### config.mk
export PLATFORM = ihp-sg13g2
export DESIGN_NAME = piso_serializer
export DESIGN_NICKNAME = d
export VERILOG_FILES = /design/src/rtl/piso_serializer.sv
export SDC_FILE = /design/constraint.sdc
export NUM_CORES = 1
export LEC_CHECK = 0
export BUFFER_PORTS_ARGS = -buffer_cell sg13g2_buf_4
export CAP_MARGIN = 20
export CORE_AREA = 24 24 87 90
export DETAILED_ROUTE_END_ITERATION = 16
export DIE_AREA = 0 0 111 114
export PLACE_DENSITY = 0.42
export SLEW_MARGIN = 20
export SYNTH_ARGS = -nofsm -noshare
export SYNTH_HDL_FRONTEND = slang
export SYNTH_SLANG_ARGS = --single-unit
### constraint.sdc
create_clock -name clk -period 0.8 [get_ports clk]
set_input_delay 0.24 -clock clk [delete_from_list [all_inputs] [get_ports clk]]
set_output_delay 0.24 -clock clk [all_outputs]
set_load 0.02 [all_outputs]
### src/rtl/piso_serializer.sv
// piso_serializer: parallel-in serial-out stage fed by the pipo register.
// A word is taken through a valid/ready load handshake and shifted out one
// bit per clock with serial_valid and a serial_last marker on the final bit.
// Back-to-back loads during the final-bit cycle stream with no idle gap.
// Optional feature: define PISO_PARITY_EN to append one even-parity bit
// (XOR of the data bits) after the data, making the frame N+1 bits long.
module piso_serializer #(
  parameter int N         = 4,
  parameter bit MSB_FIRST = 1'b1
) (
  input  logic         clk,
  input  logic         reset,
  input  logic         load_valid,
  input  logic [N-1:0] parallel_in,
  output logic         load_ready,
  output logic         serial_out,
  output logic         serial_valid,
  output logic         serial_last,
  output logic         busy
);

`ifdef PISO_PARITY_EN
  localparam int F = N + 1;
`else
  localparam int F = N;
`endif
  localparam int CW = $clog2(F + 1);
  localparam logic [CW-1:0] LAST_IDX = CW'(F - 1);

  typedef enum logic {IDLE, SHIFT} state_t;

  state_t        state, state_nxt;
  logic [F-1:0]  sreg;       // bits still to be sent, next bit at the top
  logic [CW-1:0] cnt;        // index of the bit currently on serial_out
  logic [N-1:0]  data_ord;   // data in emission order, first bit at the top
  logic [F-1:0]  frame;      // full frame in emission order
  logic          load_fire;
  logic          at_last;

  // Reorder the incoming word so the first bit to send sits at the MSB.
  always_comb begin
    data_ord = parallel_in;
    if (!MSB_FIRST)
      for (int i = 0; i < N; i++) data_ord[i] = parallel_in[N-1-i];
  end

`ifdef PISO_PARITY_EN
  assign frame = {data_ord, ^parallel_in};
`else
  assign frame = data_ord;
`endif

  assign at_last = (state == SHIFT) && (cnt == LAST_IDX);

  // State register.
  always_ff @(posedge clk or negedge reset) begin
    if (!reset) state <= IDLE;
    else        state <= state_nxt;
  end

  // Next state and handshake; ready reopens on the final bit for streaming.
  always_comb begin
    state_nxt  = state;
    load_ready = 1'b0;
    load_fire  = 1'b0;
    case (state)
      IDLE: begin
        load_ready = 1'b1;
        if (load_valid) begin
          load_fire = 1'b1;
          state_nxt = SHIFT;
        end
      end
      SHIFT: begin
        if (cnt == LAST_IDX) begin
          load_ready = 1'b1;
          if (load_valid) load_fire = 1'b1;
          else            state_nxt = IDLE;
        end
      end
      default: state_nxt = IDLE;
    endcase
  end

  // Shift datapath: capture on load, advance one bit per cycle, clear at end.
  always_ff @(posedge clk or negedge reset) begin
    if (!reset) begin
      sreg         <= '0;
      cnt          <= '0;
      serial_out   <= 1'b0;
      serial_valid <= 1'b0;
      serial_last  <= 1'b0;
      busy         <= 1'b0;
    end else if (load_fire) begin
      serial_out   <= frame[F-1];
      sreg         <= {frame[F-2:0], 1'b0};
      cnt          <= '0;
      serial_valid <= 1'b1;
      serial_last  <= 1'b0;            // frame is always at least 2 bits
      busy         <= 1'b1;
    end else if (at_last) begin
      sreg         <= '0;
      cnt          <= '0;
      serial_out   <= 1'b0;
      serial_valid <= 1'b0;
      serial_last  <= 1'b0;
      busy         <= 1'b0;
    end else if (state == SHIFT) begin
      serial_out   <= sreg[F-1];
      sreg         <= {sreg[F-2:0], 1'b0};
      cnt          <= cnt + CW'(1);
      serial_last  <= ((cnt + CW'(1)) == LAST_IDX);
    end
  end

endmodule

### ihp-sg13g2_excerpts/config.mk
# From ihp-sg13g2/config.mk (excerpt)
# A value set with ?= is a default, which the design's own settings replace.
export DONT_USE_CELLS += \
sg13g2_lgcp_1 \
sg13g2_sighold \
sg13g2_slgcp_1 \
sg13g2_dfrbp_2
export MIN_ROUTING_LAYER    ?= Metal2
export MAX_ROUTING_LAYER    ?= Metal5
### ihp-sg13g2_excerpts/tech.lef
# From ihp-sg13g2/lef/sg13g2_tech.lef (excerpt)
LAYER Metal1
  TYPE ROUTING ;
  DIRECTION HORIZONTAL ;
  PITCH 0.42 ;
  WIDTH 0.16 ;
END Metal1
LAYER Metal2
  TYPE ROUTING ;
  DIRECTION VERTICAL ;
  PITCH 0.48 ;
  WIDTH 0.20 ;
END Metal2
LAYER Metal3
  TYPE ROUTING ;
  DIRECTION HORIZONTAL ;
  PITCH 0.42 ;
  WIDTH 0.20 ;
END Metal3
LAYER Metal4
  TYPE ROUTING ;
  DIRECTION VERTICAL ;
  PITCH 0.48 ;
  WIDTH 0.20 ;
END Metal4
LAYER Metal5
  TYPE ROUTING ;
  DIRECTION HORIZONTAL ;
  PITCH 0.42 ;
  WIDTH 0.20 ;
END Metal5
# From ihp-sg13g2/lef/sg13g2_stdcell.lef (excerpt)
SITE CoreSite
  CLASS CORE ;
  SIZE 0.48 BY 3.78 ;
END CoreSite
### ihp-sg13g2_excerpts/setRC.tcl
# From ihp-sg13g2/setRC.tcl (excerpt)
# kohm/um and pF/um, for estimates until the routed wires are extracted.
set_layer_rc -layer Metal2 -resistance 2.53519E-03 -capacitance 1.69121E-04
set_layer_rc -layer Metal3 -resistance 1.54329E-03 -capacitance 1.82832E-04
set_layer_rc -layer Metal4 -resistance 6.31424E-04 -capacitance 1.66454E-04
set_layer_rc -layer Metal5 -resistance 6.84051E-04 -capacitance 8.57431E-05
set_wire_rc -signal -resistance 2.07259E-03 -capacitance 1.73072E-04
set_wire_rc -clock -resistance 2.48603E-03 -capacitance 1.44812E-04
### ihp-sg13g2_excerpts/cells.lib
/* Excerpt of the cell library that the flow read, with its values unchanged. It holds, for a
   selection of cell families, the type with the most total area after synthesis of run 1. It also
   covers part of the worst setup path after layout of run 1. Delay tables are given for some arcs
   of that path, cut to the rows and columns near its slews and loads. The other tables are samples,
   cut to their first index points. Other cells, attributes and tables are omitted. */
/* ihp-sg13g2/lib/sg13g2_stdcell_typ_1p20V_25C.lib */
library (sg13g2_stdcell_typ_1p20V_25C) {
  delay_model : table_lookup;
  capacitive_load_unit (1,pf);
  leakage_power_unit : "1pW";
  time_unit : "1ns";
  voltage_unit : "1V";
  nom_temperature : 25;
  nom_voltage : 1.2;
  operating_conditions (sg13g2_stdcell_typ_1p20V_25C) {
    process : 1;
    temperature : 25;
    voltage : 1.2;
  }
  lu_table_template (TIMING_DELAY_7x7ds1) {
    variable_1 : input_net_transition;
    variable_2 : total_output_net_capacitance;
  }
  power_lut_template (passive_POWER_7x1ds1) {
    variable_1 : input_transition_time;
  }
  cell (sg13g2_a21oi_1) {
    area : 9.072;
    cell_leakage_power : 114.477;
    pin (Y) {
      direction : "output";
      function : "!((A1*A2)+B1)";
    }
    pin (A1) {
      direction : "input";
      capacitance : 0.00301392;
    }
    pin (A2) {
      direction : "input";
      capacitance : 0.00304949;
    }
    pin (B1) {
      direction : "input";
      capacitance : 0.00287829;
    }
  }
  cell (sg13g2_buf_8) {
    area : 23.5872;
    pin (X) {
      direction : "output";
      function : "A";
      timing () {
        related_pin : "A";
        timing_sense : positive_unate;
        timing_type : combinational;
        cell_rise (TIMING_DELAY_7x7ds1) {
          index_1 ("0.0186, 0.0966");
          index_2 ("0.001, 0.1872, 0.312");
          values ( \
            "0.0558704, 0.128711, 0.172578", \
            "0.0936785, 0.167695, 0.211413" \
          );
        }
      }
    }
    pin (A) {
      direction : "input";
      capacitance : 0.00856578;
    }
  }
  cell (sg13g2_dfrbpq_1) {
    area : 48.9888;
    cell_leakage_power : 510.516;
    pin (Q) {
      direction : "output";
      function : "IQ";
      timing () {
        related_pin : "CLK";
        timing_sense : non_unate;
        timing_type : rising_edge;
        cell_fall (TIMING_DELAY_7x7ds1) {
          index_1 ("0.0186, 0.0966");
          index_2 ("0.001, 0.0234");
          values ( \
            "0.154285, 0.209118", \
            "0.191894, 0.246853" \
          );
        }
      }
    }
    pin (CLK) {
      direction : "input";
      capacitance : 0.00276968;
      internal_power () {
        rise_power (passive_POWER_7x1ds1) {
          index_1 ("0.0186, 0.0966");
          values ( \
            "0.0110468, 0.0106605" \
          );
        }
      }
    }
    pin (D) {
      direction : "input";
      capacitance : 0.00141962;
    }
    pin (RESET_B) {
      direction : "input";
      capacitance : 0.00508666;
    }
    ff (IQ,IQN) {
      clear : "RESET_B'";
      clocked_on : "CLK";
      next_state : "D";
    }
  }
  cell (sg13g2_mux2_1) {
    area : 18.144;
    cell_leakage_power : 246.339;
    pin (X) {
      direction : "output";
      function : "(!S*A0)+(S*A1)";
    }
    pin (A0) {
      direction : "input";
      capacitance : 0.00278055;
    }
    pin (A1) {
      direction : "input";
      capacitance : 0.00288461;
    }
    pin (S) {
      direction : "input";
      capacitance : 0.00505031;
    }
  }
  cell (sg13g2_nand2_2) {
    area : 10.8864;
    pin (Y) {
      direction : "output";
      function : "!(A*B)";
      timing () {
        related_pin : "B";
        timing_sense : negative_unate;
        timing_type : combinational;
        cell_rise (TIMING_DELAY_7x7ds1) {
          index_1 ("0.0966, 0.174");
          index_2 ("0.001, 0.0468");
          values ( \
            "0.0487727, 0.133504", \
            "0.0611994, 0.168046" \
          );
        }
      }
    }
    pin (A) {
      direction : "input";
      capacitance : 0.00559162;
    }
    pin (B) {
      direction : "input";
      capacitance : 0.00571313;
    }
  }
  cell (sg13g2_nand3_1) {
    area : 9.072;
    cell_leakage_power : 87.1848;
    pin (Y) {
      direction : "output";
      function : "!(A*B*C)";
    }
    pin (A) {
      direction : "input";
      capacitance : 0.00287977;
    }
    pin (B) {
      direction : "input";
      capacitance : 0.00300949;
    }
    pin (C) {
      direction : "input";
      capacitance : 0.00297917;
    }
  }
  cell (sg13g2_nand3b_1) {
    area : 12.7008;
    pin (Y) {
      direction : "output";
      function : "!(!A_N*B*C)";
      timing () {
        related_pin : "A_N";
        timing_sense : positive_unate;
        timing_type : combinational;
        cell_fall (TIMING_DELAY_7x7ds1) {
          index_1 ("0.0186, 0.0966");
          index_2 ("0.001, 0.0234");
          values ( \
            "0.0761481, 0.214057", \
            "0.107709, 0.245637" \
          );
        }
      }
    }
    pin (A_N) {
      direction : "input";
      capacitance : 0.00222256;
    }
    pin (B) {
      direction : "input";
      capacitance : 0.00297309;
    }
    pin (C) {
      direction : "input";
      capacitance : 0.00298984;
    }
  }
  cell (sg13g2_nor2b_1) {
    area : 9.072;
    cell_leakage_power : 130.258;
    pin (Y) {
      direction : "output";
      function : "!(A+!B_N)";
    }
    pin (A) {
      direction : "input";
      capacitance : 0.00292348;
    }
    pin (B_N) {
      direction : "input";
      capacitance : 0.00226593;
    }
  }
}
# Word-level counts from Yosys, hierarchy flattened
# Cells that the tools add are included.
# W data, S select, Z words.
# totals
reg_bits	11
inputBits	7
# op_classes
add_sub_neg	1
eq_ne	2
mux	21
n_bitwise	1
reduce_logical	3
# op_table
op	n
$mux W1	12
$mux W4	3
$mux W3	3
$eq A3 B2 Y1 const B	2
$pmux W1 S2	3
$add A3 B1 Y3 const B	1
$reduce_bool A3 Y1	1
$reduce_bool A2 Y1	1
$logic_and A1 B1 Y1	1
$not A1 Y1	1

# Logic depth before layout (Yosys ltp)
# Gate-level depths: netlist of run 1.
# depth
ltp_word	5
ltp_mapped	4
mapped_depth_nobuf	3

# Worst setup path before layout of run 1
# No wires, ideal clock.
# synth_path
kind	register -> output
startpoint	register cnt[0]
endpoint	output port load_ready
t_arrival_ns	0.514
required_ns	0.560
slack_ns	0.046
stages_incl_launch_ff	3
n_path_buf	0
path_cell_list	dfrbpq_1 -> nand3b_1 -> nand2_1
# synth_via
elab_chain_len	3
# synth_lines
item	line_no	source
from (decl)	34	logic [CW-1:0] cnt;
from (signal assigned)	111	cnt <= cnt + CW'(1);
$eq A3 B2 Y1	75	if (cnt == LAST_IDX) begin
$mux W1	75	
$pmux W1 S2	66	case (state)
to (decl)	15	output logic load_ready,
# Every way passes these cells.

# Worst setup path after layout of run 1
# layout_path
startpoint	register cnt[2]
endpoint	output port load_ready
# The elaborated chain is that of the path after synthesis.

# Cells and area after synthesis of run 1, for the excerpt's cell types
# synth_cell_usage
lib_cell	n	total_area_um2
dfrbpq_1	10	489.9
nand3_1	10	90.7
mux2_1	3	54.4
a21oi_1	3	27.2
nor2b_1	3	27.2
buf_8	1	23.6
nand3b_1	1	12.7
other types (11)	20	177.7
total	51	903.5

# Slew, load and delay along the final worst setup path of run 1
# With extracted wires. A load is pins plus wire; the timer also models wire resistance, so a delay can differ from the table's value at that load.
# layout_path_start
kind	register -> output
launch_clock_arrival_ns	0.1562
# layout_path_arcs
lib_cell	arc	edges	wire_delay_in_ns	input_slew_ns	fanout	output_load_pF	arc_delay_ns	out_arrival_ns
dfrbpq_1	CLK->Q	rise->fall	0.0000	0.0588	2	0.0079	0.1906	0.3468
nand3b_1	A_N->Y	fall->fall	0.0001	0.0333	2	0.0105	0.1405	0.4874
nand2_2	B->Y	fall->rise	0.0001	0.1102	2	0.0131	0.0744	0.5619
buf_8	A->X	rise->rise	0.0001	0.0542	1	0.0226	0.0816	0.6436
# layout_capture
t_arrival_ns	0.6440
required_ns	0.5600
slack_ns	-0.0840

==> key figures, run 1 <==
Synthesis
  • Sequential-to-total area share from yosys stat: between 50% and 60%
  • Synth top area cells: dfrbpq_1 (54%), nand3_1 (10%), mux2_1 (6.0%)
  • Post-synthesis simple-gate area fraction: approximately a quarter
  • Post-synthesis register bit count: 10
  • Top-area cell type share of the netlist area: roughly 54%
  • Distinct cells, synth: 18
  • Mapped Nets: 58
  • Synth Cell Area: between 900 and 1000 sq um
  • Mux share of post-synthesis cell area: about 6.0%
  • Syn Area/Cell: around 18 sq um
  • Top FF cell, synth: dfrbpq_1
  • Largest family of logic cells by synthesized area: simple AND/OR/NAND/NOR gates
  • Xor/xnor share of the synthesized area: 0%
  • Yosys warnings: 1
  • Compound-Gate Fraction of Synth Area: under 10%
  • Area leader, netlist: dfrbpq_1
  • Post-Syn Instances: 51

Power and ir drop
  • Leakage power total: between 150 and 200 nW
  • Net Sw Frac: about 27%
  • P_sw: slightly above 0.0005 W
  • Pint: 0.00137 W
  • PwrDens: roughly 1600 nW/um^2
  • Fraction of power consumed by the clock network: between 9 and 10%
  • Max rail drop VDD: ~9100 uV
  • Sequential share of power: between 50% and 60%
  • Logic gate share of total power: ~37%

Global route
  • Largest net degree at the start of global routing: 9
  • Initial antenna violation count: 0
  • First-pass GRT wire length: approximately 3000 um
  • GRT Resource Usage Total: 2.22%
  • Vias in the first global route: about 470
  • Total gr overflow: 0

Setup path
  • Critical path class: reg2out
  • Worst Setup Start Kind: register
  • Largest stage delay, worst path: 0.19 ns
  • FF-to-FF path depth: 7
  • Capture point of the worst reg-to-reg path: state
  • Worst reg2reg path startpoint: cnt[2]
  • Worst path cell trace: nand3b_1, nand2_2, buf_8
  • CP Max Fanout: 2
  • CP required: 0.56 ns
  • Setup slack, reg-to-reg: -0.03 ns
  • CP endpoint kind: output pin
  • Slowest cell on crit path: dfrbpq_1
  • CP delay by family, top: simple AND/OR/NAND/NOR gates
  • Worst path arrival time: between 0.6 and 0.7 ns
  • CP bufs+invs: 1

Die
  • Die H: ~110 um
  • Die ar.: around 13,000 sq um
  • Ports: 12
  • Site Rows: 16
  • Die width: around 110 um
  • Num tapcells: 0
  • Initial core utilization: a little under a quarter
  • Core Region: around 3800 sq um

STA
  • Final Setup Violations: 2
  • Worst Tran Pin Value: approximately 0.16 ns
  • Period utilization: 110%
  • Worst relative slew slack: between 90% and 100%
  • Min Clock Period, post-route: about 0.88 ns
  • Final hold violations: 0
  • Fin worst setup slack: -0.0840 ns
  • Layout Skew: 0.00600 ns
  • Max-fanout violation count: 0
  • Max-slew violations: 0
  • RSZ-0062 raised after global routing: yes
  • Max Fclk: between 1 and 1.5 GHz

Worst hold path
  • End of the worst hold path: sreg[1]
  • Min-Delay Path Depth: 3
  • Hold path start: parallel_in[0]
  • Hold WC Path Type: in2reg

Routing
  • Drc violations: 0
  • Metal2 wire length: approximately 1000 um
  • WL Metal3: just under 800 um
  • Iteration-0 DRC Markers: 26
  • Vias: 414
  • Via density: 5.67
  • Antenna Nets Post-Route: 0
  • Drt pass-1 iters: 4
  • Routed wire per std cell: about 25 um
  • WL final: between 1500 and 2000 um
  • Metal4 WL post-DR: 2 um

Clock tree
  • Worst-Skew Late Latency: about 0.16 ns
  • Root Driver: buf_2
  • Reg clk slew, reported paths: 0.07 ns
  • Cts hold-fix bufs: 0
  • CTS sink cnt: 10
  • CTS Buffer Depth: 2
  • CTS tree: built
  • H-tree depth: 1
  • TritonCTS Buffers: 3

Placed design
  • Area post-placement: approximately 1100 sq um
  • RePlAce Congestion: 0.461
  • Dpl ws: 0.0193 ns
  • # port buffers: 11
  • HPWL after detailed placement: between 1000 and 1500 um

Layout
  • Finished Cell Area: around 1200 sq um
  • Nets@finish: ~80
  • Most frequent cells in the layout: nand3_1 (10), buf_4 (10), buf_1 (10)
  • Share of cells above drive strength 1: 28.8%
  • Layout Utilization: 30.3%
  • Synth-to-layout area growth: 27.5%
  • N_diodes: 0

Outcome
  • Run status: complete, but fails checks
  • Failing checks: setup timing

Flow run
  • Max-cap violations: 0
==> metrics by stage <==
| step | std cells | setup TNS (ns) | total power, W | hold slack, ns |
|---|---|---|---|---|
| 2_1_floorplan | 51 | 0 | 0.00135 | 0.274 |
| 3_3_place_gp | 66 | 0 | 0.00162 | 0.304 |
| 3_5_place_dp | 66 | 0 | 0.00161 | 0.317 |
| 4_1_cts | 75 | -0.160 | 0.00191 | 0.238 |
| 5_1_grt | 73 | -0.232 | 0.00202 | 0.234 |
| 6_report | 73 | -0.117 | 0.00189 | 0.247 |
==> final cells by class <==
type / count / area, sq um
sequential: 10 / 495
fill: 269 / 2650
timing repair buffer: 22 / 250
clock buffer: 3 / 27.2
inverter: 1 / 5.44
multi-input combinational: 37 / 374
==> worst max path at each step <==
stage / startpoint / endpoint / slack [ns] / depth (start not counted)
after global placement: load_valid / sreg[1] / 0.01 / 4
after CTS: cnt[2] / load_ready / -0.1 / 3
after floorplan: cnt[0] / load_ready / 0.05 / 2
final: cnt[2] / load_ready / -0.08 / 3
after detailed placement: load_valid / busy / 0.02 / 4
after global routing: cnt[2] / load_ready / -0.14 / 3
==> flip-flops by register name, indices dropped and copies added (netlist names) <==
signal,flops
sreg,3
state,1
busy,1
cnt,3
serial_out,1
serial_last,1
==> cell usage after synthesis (2+ instances only) <==
cell type and n:
a21oi_1 3, mux2_1 3, nand2b_1 4, nand3_1 10, a22oi_1 2, nand2_1 3
o21ai_1 3, dfrbpq_1 10, nor2_1 2, nor2b_1 3
==> per-layer routing <==
| layer | vias up | share of wire (%) | track usage [%] |
|---|---|---|---|
| Metal3 | 2 | 42 | 3.50 |
| Metal5 | - | 0 | 0 |
| Metal4 | 0 | 0.11 | 0 |
| Metal1 | 229 | - | - |
| Metal2 | 183 | 57 | 5.67 |
==> power by group through the flow <==
stage	sequential, W	combinational (W)	clock (W)
4_1_cts	0.00100	0.000717	0.000192
3_3_place_gp	0.00101	0.000607	0
5_1_grt	0.00103	0.000775	0.000221
2_1_floorplan	0.00103	0.000326	0
3_5_place_dp	0.00101	0.000602	0
6_report	0.00101	0.000692	0.000185
==> what timing repair did <==
item / in CTS / in global routing
gates resized for setup: 4 / 3
setup buffers: 6 / 0
pin swaps: 1 / 2
setup endpoints to repair: 1 / 8
==> cell families (layout without fill, tap and decap cells) <==
| kind of cell | Yosys count | count (layout) |
|---|---|---|
| buffers and inverters | 4 | 26 |
| flip-flops | 10 | 10 |
| AND/OR/NAND/NOR | 25 | 25 |
| multiplexers | 3 | 3 |
| AO/OA/AOI/OAI | 9 | 9 |
==> worst min-delay path: cells and delay by family <==
kind / cells / cell delay [ns]
buffers and inverters: 1 / 0.06
AOI/OAI and AO/OA: 1 / 0.04
and+or+nand+nor: 1 / 0.04
(Power assumes the default switching activity.)
==> run 2: changes to the inputs <==
--- a/config.mk
+++ b/config.mk
@@ -7,9 +7,9 @@
 export LEC_CHECK = 0
 export BUFFER_PORTS_ARGS = -buffer_cell sg13g2_buf_4
 export CAP_MARGIN = 20
-export CORE_AREA = 24 24 87 90
+export CORE_AREA = 25 25 88 91
 export DETAILED_ROUTE_END_ITERATION = 16
-export DIE_AREA = 0 0 111 114
+export DIE_AREA = 0 0 113 116
 export PLACE_DENSITY = 0.42
 export SLEW_MARGIN = 20
 export SYNTH_ARGS = -nofsm -noshare
==> run 2 against run 1 <==
The run still ends with setup timing unresolved. Power fell by 2.9%. Clock power decreased by 6%. Global-route usage shrank 0.29 points. Final cell count fell by 4.1%. Sequential power is essentially flat. Largest power group unchanged.
==> key figures, run 2 (same netlist as run 1, synthesis figures left out) <==
Outcome
  • Run status: complete, but fails checks
  • Failing checks: setup timing

STA
  • Setup TNS: -0.0891 ns (+0.0284 ns)
  • Period utilization: 111% (+0.64 points)
  • Final hold violations: 0 (unchanged)
  • Worst Tran Pin Value: 0.174 ns (+0.00900 ns)
  • Max-slew violations: 0 (unchanged)
  • Layout Skew: 0.00136 ns (-0.00463 ns)
  • RSZ-0062 raised after global routing: yes
  • Fin worst setup slack: -0.0891 ns (-0.00511 ns)
  • Min Clock Period, post-route: 0.889 ns (+0.00511 ns)
  • Hold Slack: 0.250 ns (+0.00317 ns)
  • Worst relative slew slack: 93.1% (-0.36 points)
  • Max-fanout violation count: 0 (unchanged)
  • Max Fclk: 1.12 GHz (-0.57%)
  • Final Setup Violations: 1 (-1)

Clock tree
  • Worst-Skew Late Latency: 0.16 ns (about the same)
  • TritonCTS Buffers: 3 (unchanged)
  • H-tree depth: 1 (unchanged)
  • CTS Buffer Depth: 2 (unchanged)
  • CTS sink cnt: 10 (unchanged)
  • CTS tree: built
  • Root Driver: buf_2
  • Cts hold-fix bufs: 0 (unchanged)
  • Reg clk slew, reported paths: 0.06 ns (about the same)

Layout
  • Most frequent cells in the layout: buf_4 (11), nand3_1 (10), dfrbpq_1 (9)
  • N_diodes: 0 (unchanged)
  • Nets@finish: 79 (-3.7%)
  • Synth-to-layout area growth: 25.3%
  • Most common cell after layout, fill and taps aside: buf_4
  • Largest regs: cnt (3), sreg (3)
  • Share of cells above drive strength 1: 27.1% (-1.6 points)

Routing
  • WL Metal3: 804 um (+3.6%)
  • Metal2 wire length: 873 um (-17%)
  • WL final: 1690 um (-7.3%)
  • Top routing layer in use: Metal4
  • Metal4 WL post-DR: 15 um (+650%)
  • Iteration-0 DRC Markers: 29 (+12%)
  • Drc violations: 0 (unchanged)
  • Antenna Nets Post-Route: 0 (unchanged)
  • Vias: 400 (-3.4%)
  • Routed wire per std cell: 24.2 um (-3.4%)
  • Drt pass-1 iters: 4 (unchanged)
  • Via density: 5.71 (+0.76%)

Flow run
  • Max-cap violations: 0 (unchanged)

Die
  • Die width: 113 um (+1.8%)
  • Initial core utilization: 22.5% (-1.2 points)
  • Core Region: 4010 sq um (+5.4%)
  • Site Rows: 17 (+1)
  • Die H: 116 um (+1.8%)
  • Die ar.: 13,100 sq um (+3.6%)
  • Num tapcells: 0 (unchanged)
  • Ports: 12 (unchanged)

Global route
  • Initial antenna violation count: 0 (unchanged)
  • Vias in the first global route: 414 (-12%)
  • First-pass GRT wire length: 2630 um (-11%)
  • GRT Resource Usage Total: 1.93% (-0.29 points)
  • Largest net degree at the start of global routing: 9 (unchanged)
  • Total gr overflow: 0 (unchanged)

Power and ir drop
  • Power Total: 0.00183 W (-2.9%)
  • PwrDens: 1620 nW/um^2 (-1.2%)
  • Max rail drop VDD: 5060 uV (-44%)
  • Leakage power total: 183 nW (+8.0%)

Setup path
  • CP endpoint kind: output pin
  • Worst path arrival time: 0.65 ns (about the same)
  • CP Max Fanout: 2 (unchanged)
  • Worst Setup SP: cnt[2]
  • Worst Setup Start Kind: register
  • CP required: 0.56 ns (about the same)
  • Critical path class: reg2out
  • Worst reg2reg path startpoint: cnt[2]

Placed design
  • HPWL after detailed placement: 1390 um (-2.4%)
  • RePlAce Congestion: 0.477 (+3.4%)
  • # port buffers: 11 (unchanged)

Worst hold path
  • Hold WC Path Type: in2reg
  • Hold path start: parallel_in[0]
## run 2: cell count changes in the layout (fill, tap and decap cells not counted)
cell,delta
buf_1,-3
dfrbpq_1,+2
dfrbpq_2,-2
buf_2,-1
buf_4,+1
## run 2: critical path, stage by stage, from the launching register on
cell	delay, ns
dfrbpq_1	0.19
nand3b_1	0.14
nand2_2	0.08
buf_8	0.08
## run 2: final cells by class
cell class	instances	area [sq um]
Clock buffer	3	27.2
Fill cell	284	2880
Inverter	1	5.44
Multi-Input combinational cell	37	374
Sequential cell	10	492
Timing Repair Buffer	19	234
## run 2: repair_timing
item	4_1_cts	5_1_grt
pin swaps	1	0
endpoints found under the setup margin	1	5
resized for setup	3	1
setup buffers	1	0
gates cloned	0	0
## run 2: power breakdown
part	internal [W]	total, W	switching [W]
clock network	0.0000746	0.000174	0.0000994
registers	0.000922	0.000995	0.0000737
logic	0.000339	0.000661	0.000322
## run 2: stage by stage
| step | std cells | cell area (sq um) | worst slack, ns | utilization [%] |
|---|---|---|---|---|
| 2_1_floorplan | 51 | 904 | 0.0465 | - |
| 3_3_place_gp | 66 | 1080 | 0.0245 | 27.0 |
| 3_5_place_dp | 66 | 1080 | 0.0232 | 27.0 |
| 4_1_cts | 70 | 1130 | -0.107 | 28.2 |
| 5_1_grt | 70 | 1130 | -0.146 | 28.2 |
| 6_report | 70 | 1130 | -0.0891 | 28.2 |
## run 2: worst paths after layout
check / to / slack (ns) / cells after the start
setup reg to reg: busy / 0.04 / 4
hold / removal: sreg[1] / 0.25 / 3
min in group asynchronous: sreg[3] / 0.26 / 1
setup / recovery: load_ready / -0.09 / 3
max in group asynchronous: state / 0.39 / 2
hold reg to reg: serial_last / 0.32 / 2
## run 2: routing by layer
metal	vias up	track usage [%]
Metal1	223	-
Metal2	171	4.04
Metal3	6	3.70
Metal4	0	0
Metal5	-	0
==> run 3: changes to the inputs <==
--- a/config.mk
+++ b/config.mk
@@ -5,12 +5,13 @@
 export SDC_FILE = /design/constraint.sdc
 export NUM_CORES = 1
 export LEC_CHECK = 0
+export ABC_AREA = 1
 export BUFFER_PORTS_ARGS = -buffer_cell sg13g2_buf_4
 export CAP_MARGIN = 20
 export CORE_AREA = 25 25 88 91
 export DETAILED_ROUTE_END_ITERATION = 16
 export DIE_AREA = 0 0 113 116
-export PLACE_DENSITY = 0.42
+export PLACE_DENSITY = 0.4
 export SLEW_MARGIN = 20
 export SYNTH_ARGS = -nofsm -noshare
 export SYNTH_HDL_FRONTEND = slang
==> run 3 against run 2 <==
The run still ends with setup timing unresolved. Combinational power grew 23%. Global-route usage up 0.10 points. First-iteration DRC count is 21% lower. Via count is 1.3% lower. Maximum frequency increased by 2.4%. Clock power hardly changed. Sequential power rose by 4%. Register-to-register slack worse by 0.06 ns. Synthesized area shrank 6.4%. Clock skew down 0.0012 ns. Critical path depth rose by 1. Critical endpoint unchanged. Highest routed layer unchanged.
==> key figures, run 3 <==
Outcome
  • Run status: complete, but fails checks
  • Failing checks: setup timing

Clock tree
  • CTS sink cnt: 10 (unchanged)
  • Root Driver: buf_2
  • Worst-Skew Late Latency: 0.16 ns (about the same)
  • CTS tree: built
  • Reg clk slew, reported paths: 0.06 ns (about the same)
  • CTS Buffer Depth: 2 (unchanged)
  • TritonCTS Buffers: 3 (unchanged)
  • H-tree depth: 1 (unchanged)

Layout
  • Most common cell after layout, fill and taps aside: buf_4
  • Largest regs: cnt (3), sreg (3)
  • N_diodes: 0 (unchanged)
  • Share of cells above drive strength 1: 32.9% (+5.8 points)
  • Fin cells: 76 (+8.6%)
  • Finished Cell Area: 1150 sq um (+1.8%)
  • Nets@finish: 85 (+7.6%)
  • Most frequent cells in the layout: buf_4 (10), inv_1 (8), buf_1 (7)
  • Synth-to-layout area growth: 36.3%

Synthesis
  • Top-area cell type share of the netlist area: 57.9% (+3.7 points)
  • Synth top area cells: dfrbpq_1 (58%), a21oi_1 (6.4%), nand3_1 (5.4%)
  • Top FF cell, synth: dfrbpq_1
  • Post-Syn Instances: 53 (+3.9%)
  • Distinct cells, synth: 16 (-2)
  • Post-synthesis register bit count: 10 (unchanged)
  • Synth Cell Area: 846 sq um (-6.4%)
  • Most common cell in the netlist: dfrbpq_1
  • Syn Area/Cell: 16.0 sq um (-10%)
  • Mapped Nets: 60 (+3.4%)
  • Sequential-to-total area share from yosys stat: 57.9% (+3.7 points)
  • Yosys warnings: 1 (unchanged)
  • Post-synth top cells: dfrbpq_1 (10), inv_1 (8), a21oi_1 (6)
  • Area leader, netlist: dfrbpq_1

Global route
  • Total gr overflow: 0 (unchanged)
  • Largest net degree at the start of global routing: 9 (unchanged)
  • Initial antenna violation count: 0 (unchanged)
  • Vias in the first global route: 408 (-1.4%)
  • First-pass GRT wire length: 2740 um (+4.4%)
  • GRT Resource Usage Total: 2.04% (+0.10 points)

Routing
  • Routed wire per std cell: 23.3 um (-3.5%)
  • WL final: 1770 um (+4.8%)
  • Iteration-0 DRC Markers: 23 (-21%)
  • Drc violations: 0 (unchanged)
  • Vias: 395 (-1.3%)
  • Antenna Nets Post-Route: 0 (unchanged)
  • Via density: 5.20 (-9.0%)
  • Drt pass-1 iters: 4 (unchanged)

STA
  • RSZ-0062 raised after global routing: yes
  • Layout Skew: 0.000127 ns (-0.00124 ns)
  • Worst Tran Pin Value: 0.175 ns (+0.000960 ns)
  • Min Clock Period, post-route: 0.869 ns (-0.0205 ns)
  • Final hold violations: 0 (unchanged)
  • Max-fanout violation count: 0 (unchanged)
  • Worst relative slew slack: 93.0% (about the same)
  • Period utilization: 109% (-2.6 points)
  • Setup TNS: -0.0903 ns (-0.00121 ns)
  • Final Setup Violations: 2 (+1)
  • Max-slew violations: 0 (unchanged)
  • Max Fclk: 1.15 GHz (+2.4%)
  • Fin worst setup slack: -0.0686 ns (+0.0205 ns)

Setup path
  • Largest stage delay, worst path: 0.21 ns (+0.02 ns)
  • CP required: 0.56 ns (about the same)
  • Worst Setup SP: cnt[2]
  • Capture point of the worst reg-to-reg path: sreg[3]
  • Critical path class: reg2out
  • Worst path arrival time: 0.63 ns (-0.02 ns)
  • Setup slack, reg-to-reg: -0.02 ns (-0.06 ns)
  • CP bufs+invs: 2 (+1)
  • CP endpoint kind: output pin
  • Worst reg2reg path startpoint: cnt[2]
  • Worst path cell trace: inv_4, nand3_1, nand2_2, buf_8
  • Slowest cell on crit path: dfrbpq_2
  • FF-to-FF path depth: 7 (+3)
  • CP delay by family, top: flip-flops
  • Worst Setup Start Kind: register
  • CP Max Fanout: 3 (+1)

Placed design
  • HPWL after detailed placement: 1330 um (-4.4%)
  • # placed instances: 69 (+4.5%)
  • Area post-placement: 1040 sq um (-3.7%)
  • RePlAce Congestion: 0.485 (+1.7%)
  • # port buffers: 11 (unchanged)

Die
  • Ports: 12 (unchanged)
  • Site Rows: 17 (unchanged)
  • Die width: 113 um (unchanged)
  • Initial core utilization: 21.1% (-1.4 points)
  • Die H: 116 um (unchanged)
  • Die ar.: 13,100 sq um (unchanged)
  • Num tapcells: 0 (unchanged)
  • Core Region: 4010 sq um (unchanged)

Worst hold path
  • Hold path start: parallel_in[0]
  • Min-Delay Path Depth: 3 (unchanged)
  • Hold WC Path Type: in2reg
  • End of the worst hold path: sreg[1]

Power and ir drop
  • Power Total: 0.00202 W (+10%)
  • P_sw: 0.000550 W (+11%)
  • Logic gate share of total power: 40.4% (+4.3 points)
  • Fraction of power consumed by the clock network: 8.7% (-0.8 points)
  • Net Sw Frac: 27.3% (+0.26 points)
  • Leakage power total: 181 nW (-1.0%)
  • PwrDens: 1750 nW/um^2 (+8.2%)
  • Sequential share of power: 50.9% (-3.5 points)
  • Pint: 0.00147 W (+9.8%)
  • Max rail drop VDD: 10,400 uV (+110%)

Flow run
  • Max-cap violations: 0 (unchanged)
-- run 3: metal layers --
metal,global-route usage [%],vias to the layer above,wire [um]
Metal5,0,-,0
Metal4,0,0,25
Metal3,3.28,6,763
Metal2,5.03,162,984
Metal1,-,227,-
-- run 3: what timing repair did --
item / CTS / global route
pin swaps: 1 / 4
hold buffers: 0 / 0
endpoints found under the setup margin: 1 / 8
setup buffers: 3 / 1
gates resized for setup: 2 / 8
-- run 3: per-stage QoR --
step	util, %	worst slack (ns)	hold slack [ns]
after global routing	28.7	-0.129	0.243
final	28.7	-0.0686	0.246
after global placement	26.0	0.0232	0.289
after CTS	27.5	-0.0997	0.241
after detailed placement	26.0	0.0215	0.294
after floorplan	-	0.111	0.271
-- run 3: final cells by class --
| type | count | area (sq um) |
|---|---|---|
| timing repair buffer | 21 | 276 |
| fill | 292 | 2860 |
| multi-input combinational | 33 | 298 |
| inverter | 9 | 54.4 |
| sequential | 10 | 497 |
| clock buffer | 3 | 27.2 |
-- run 3: worst min-delay path, cell delays in order --
cell	delay [ns]
buf_4	0.06
nand3_1	0.04
o21ai_1	0.04
-- run 3: cell families (layout without fill, tap and decap cells) --
group / count (synthesis) / after routing / synth area share (%)
and+or+nand+nor: 24 / 24 / 24.7
DFF: 10 / 10 / 57.9
buffers and inverters: 10 / 33 / 7.30
AOI/OAI and AO/OA: 9 / 9 / 10.1
-- run 3: how the worst max path moves through the flow --
stage                     cells past startpoint         end
final                                         4  load_ready
after global routing                          4  load_ready
after CTS                                     4  load_ready
after detailed placement                      4  load_ready
after global placement                        5     sreg[2]
after floorplan                               5  serial_out
-- run 3: power by group through the flow --
stage / Sequential, W / Combinational (W) / Clock (W)
2_1_floorplan: 0.00104 / 0.000317 / 0
4_1_cts: 0.00101 / 0.000684 / 0.000186
6_report: 0.00103 / 0.000814 / 0.000176
3_3_place_gp: 0.00102 / 0.000614 / 0
3_5_place_dp: 0.00103 / 0.000609 / 0
5_1_grt: 0.00105 / 0.000900 / 0.000196
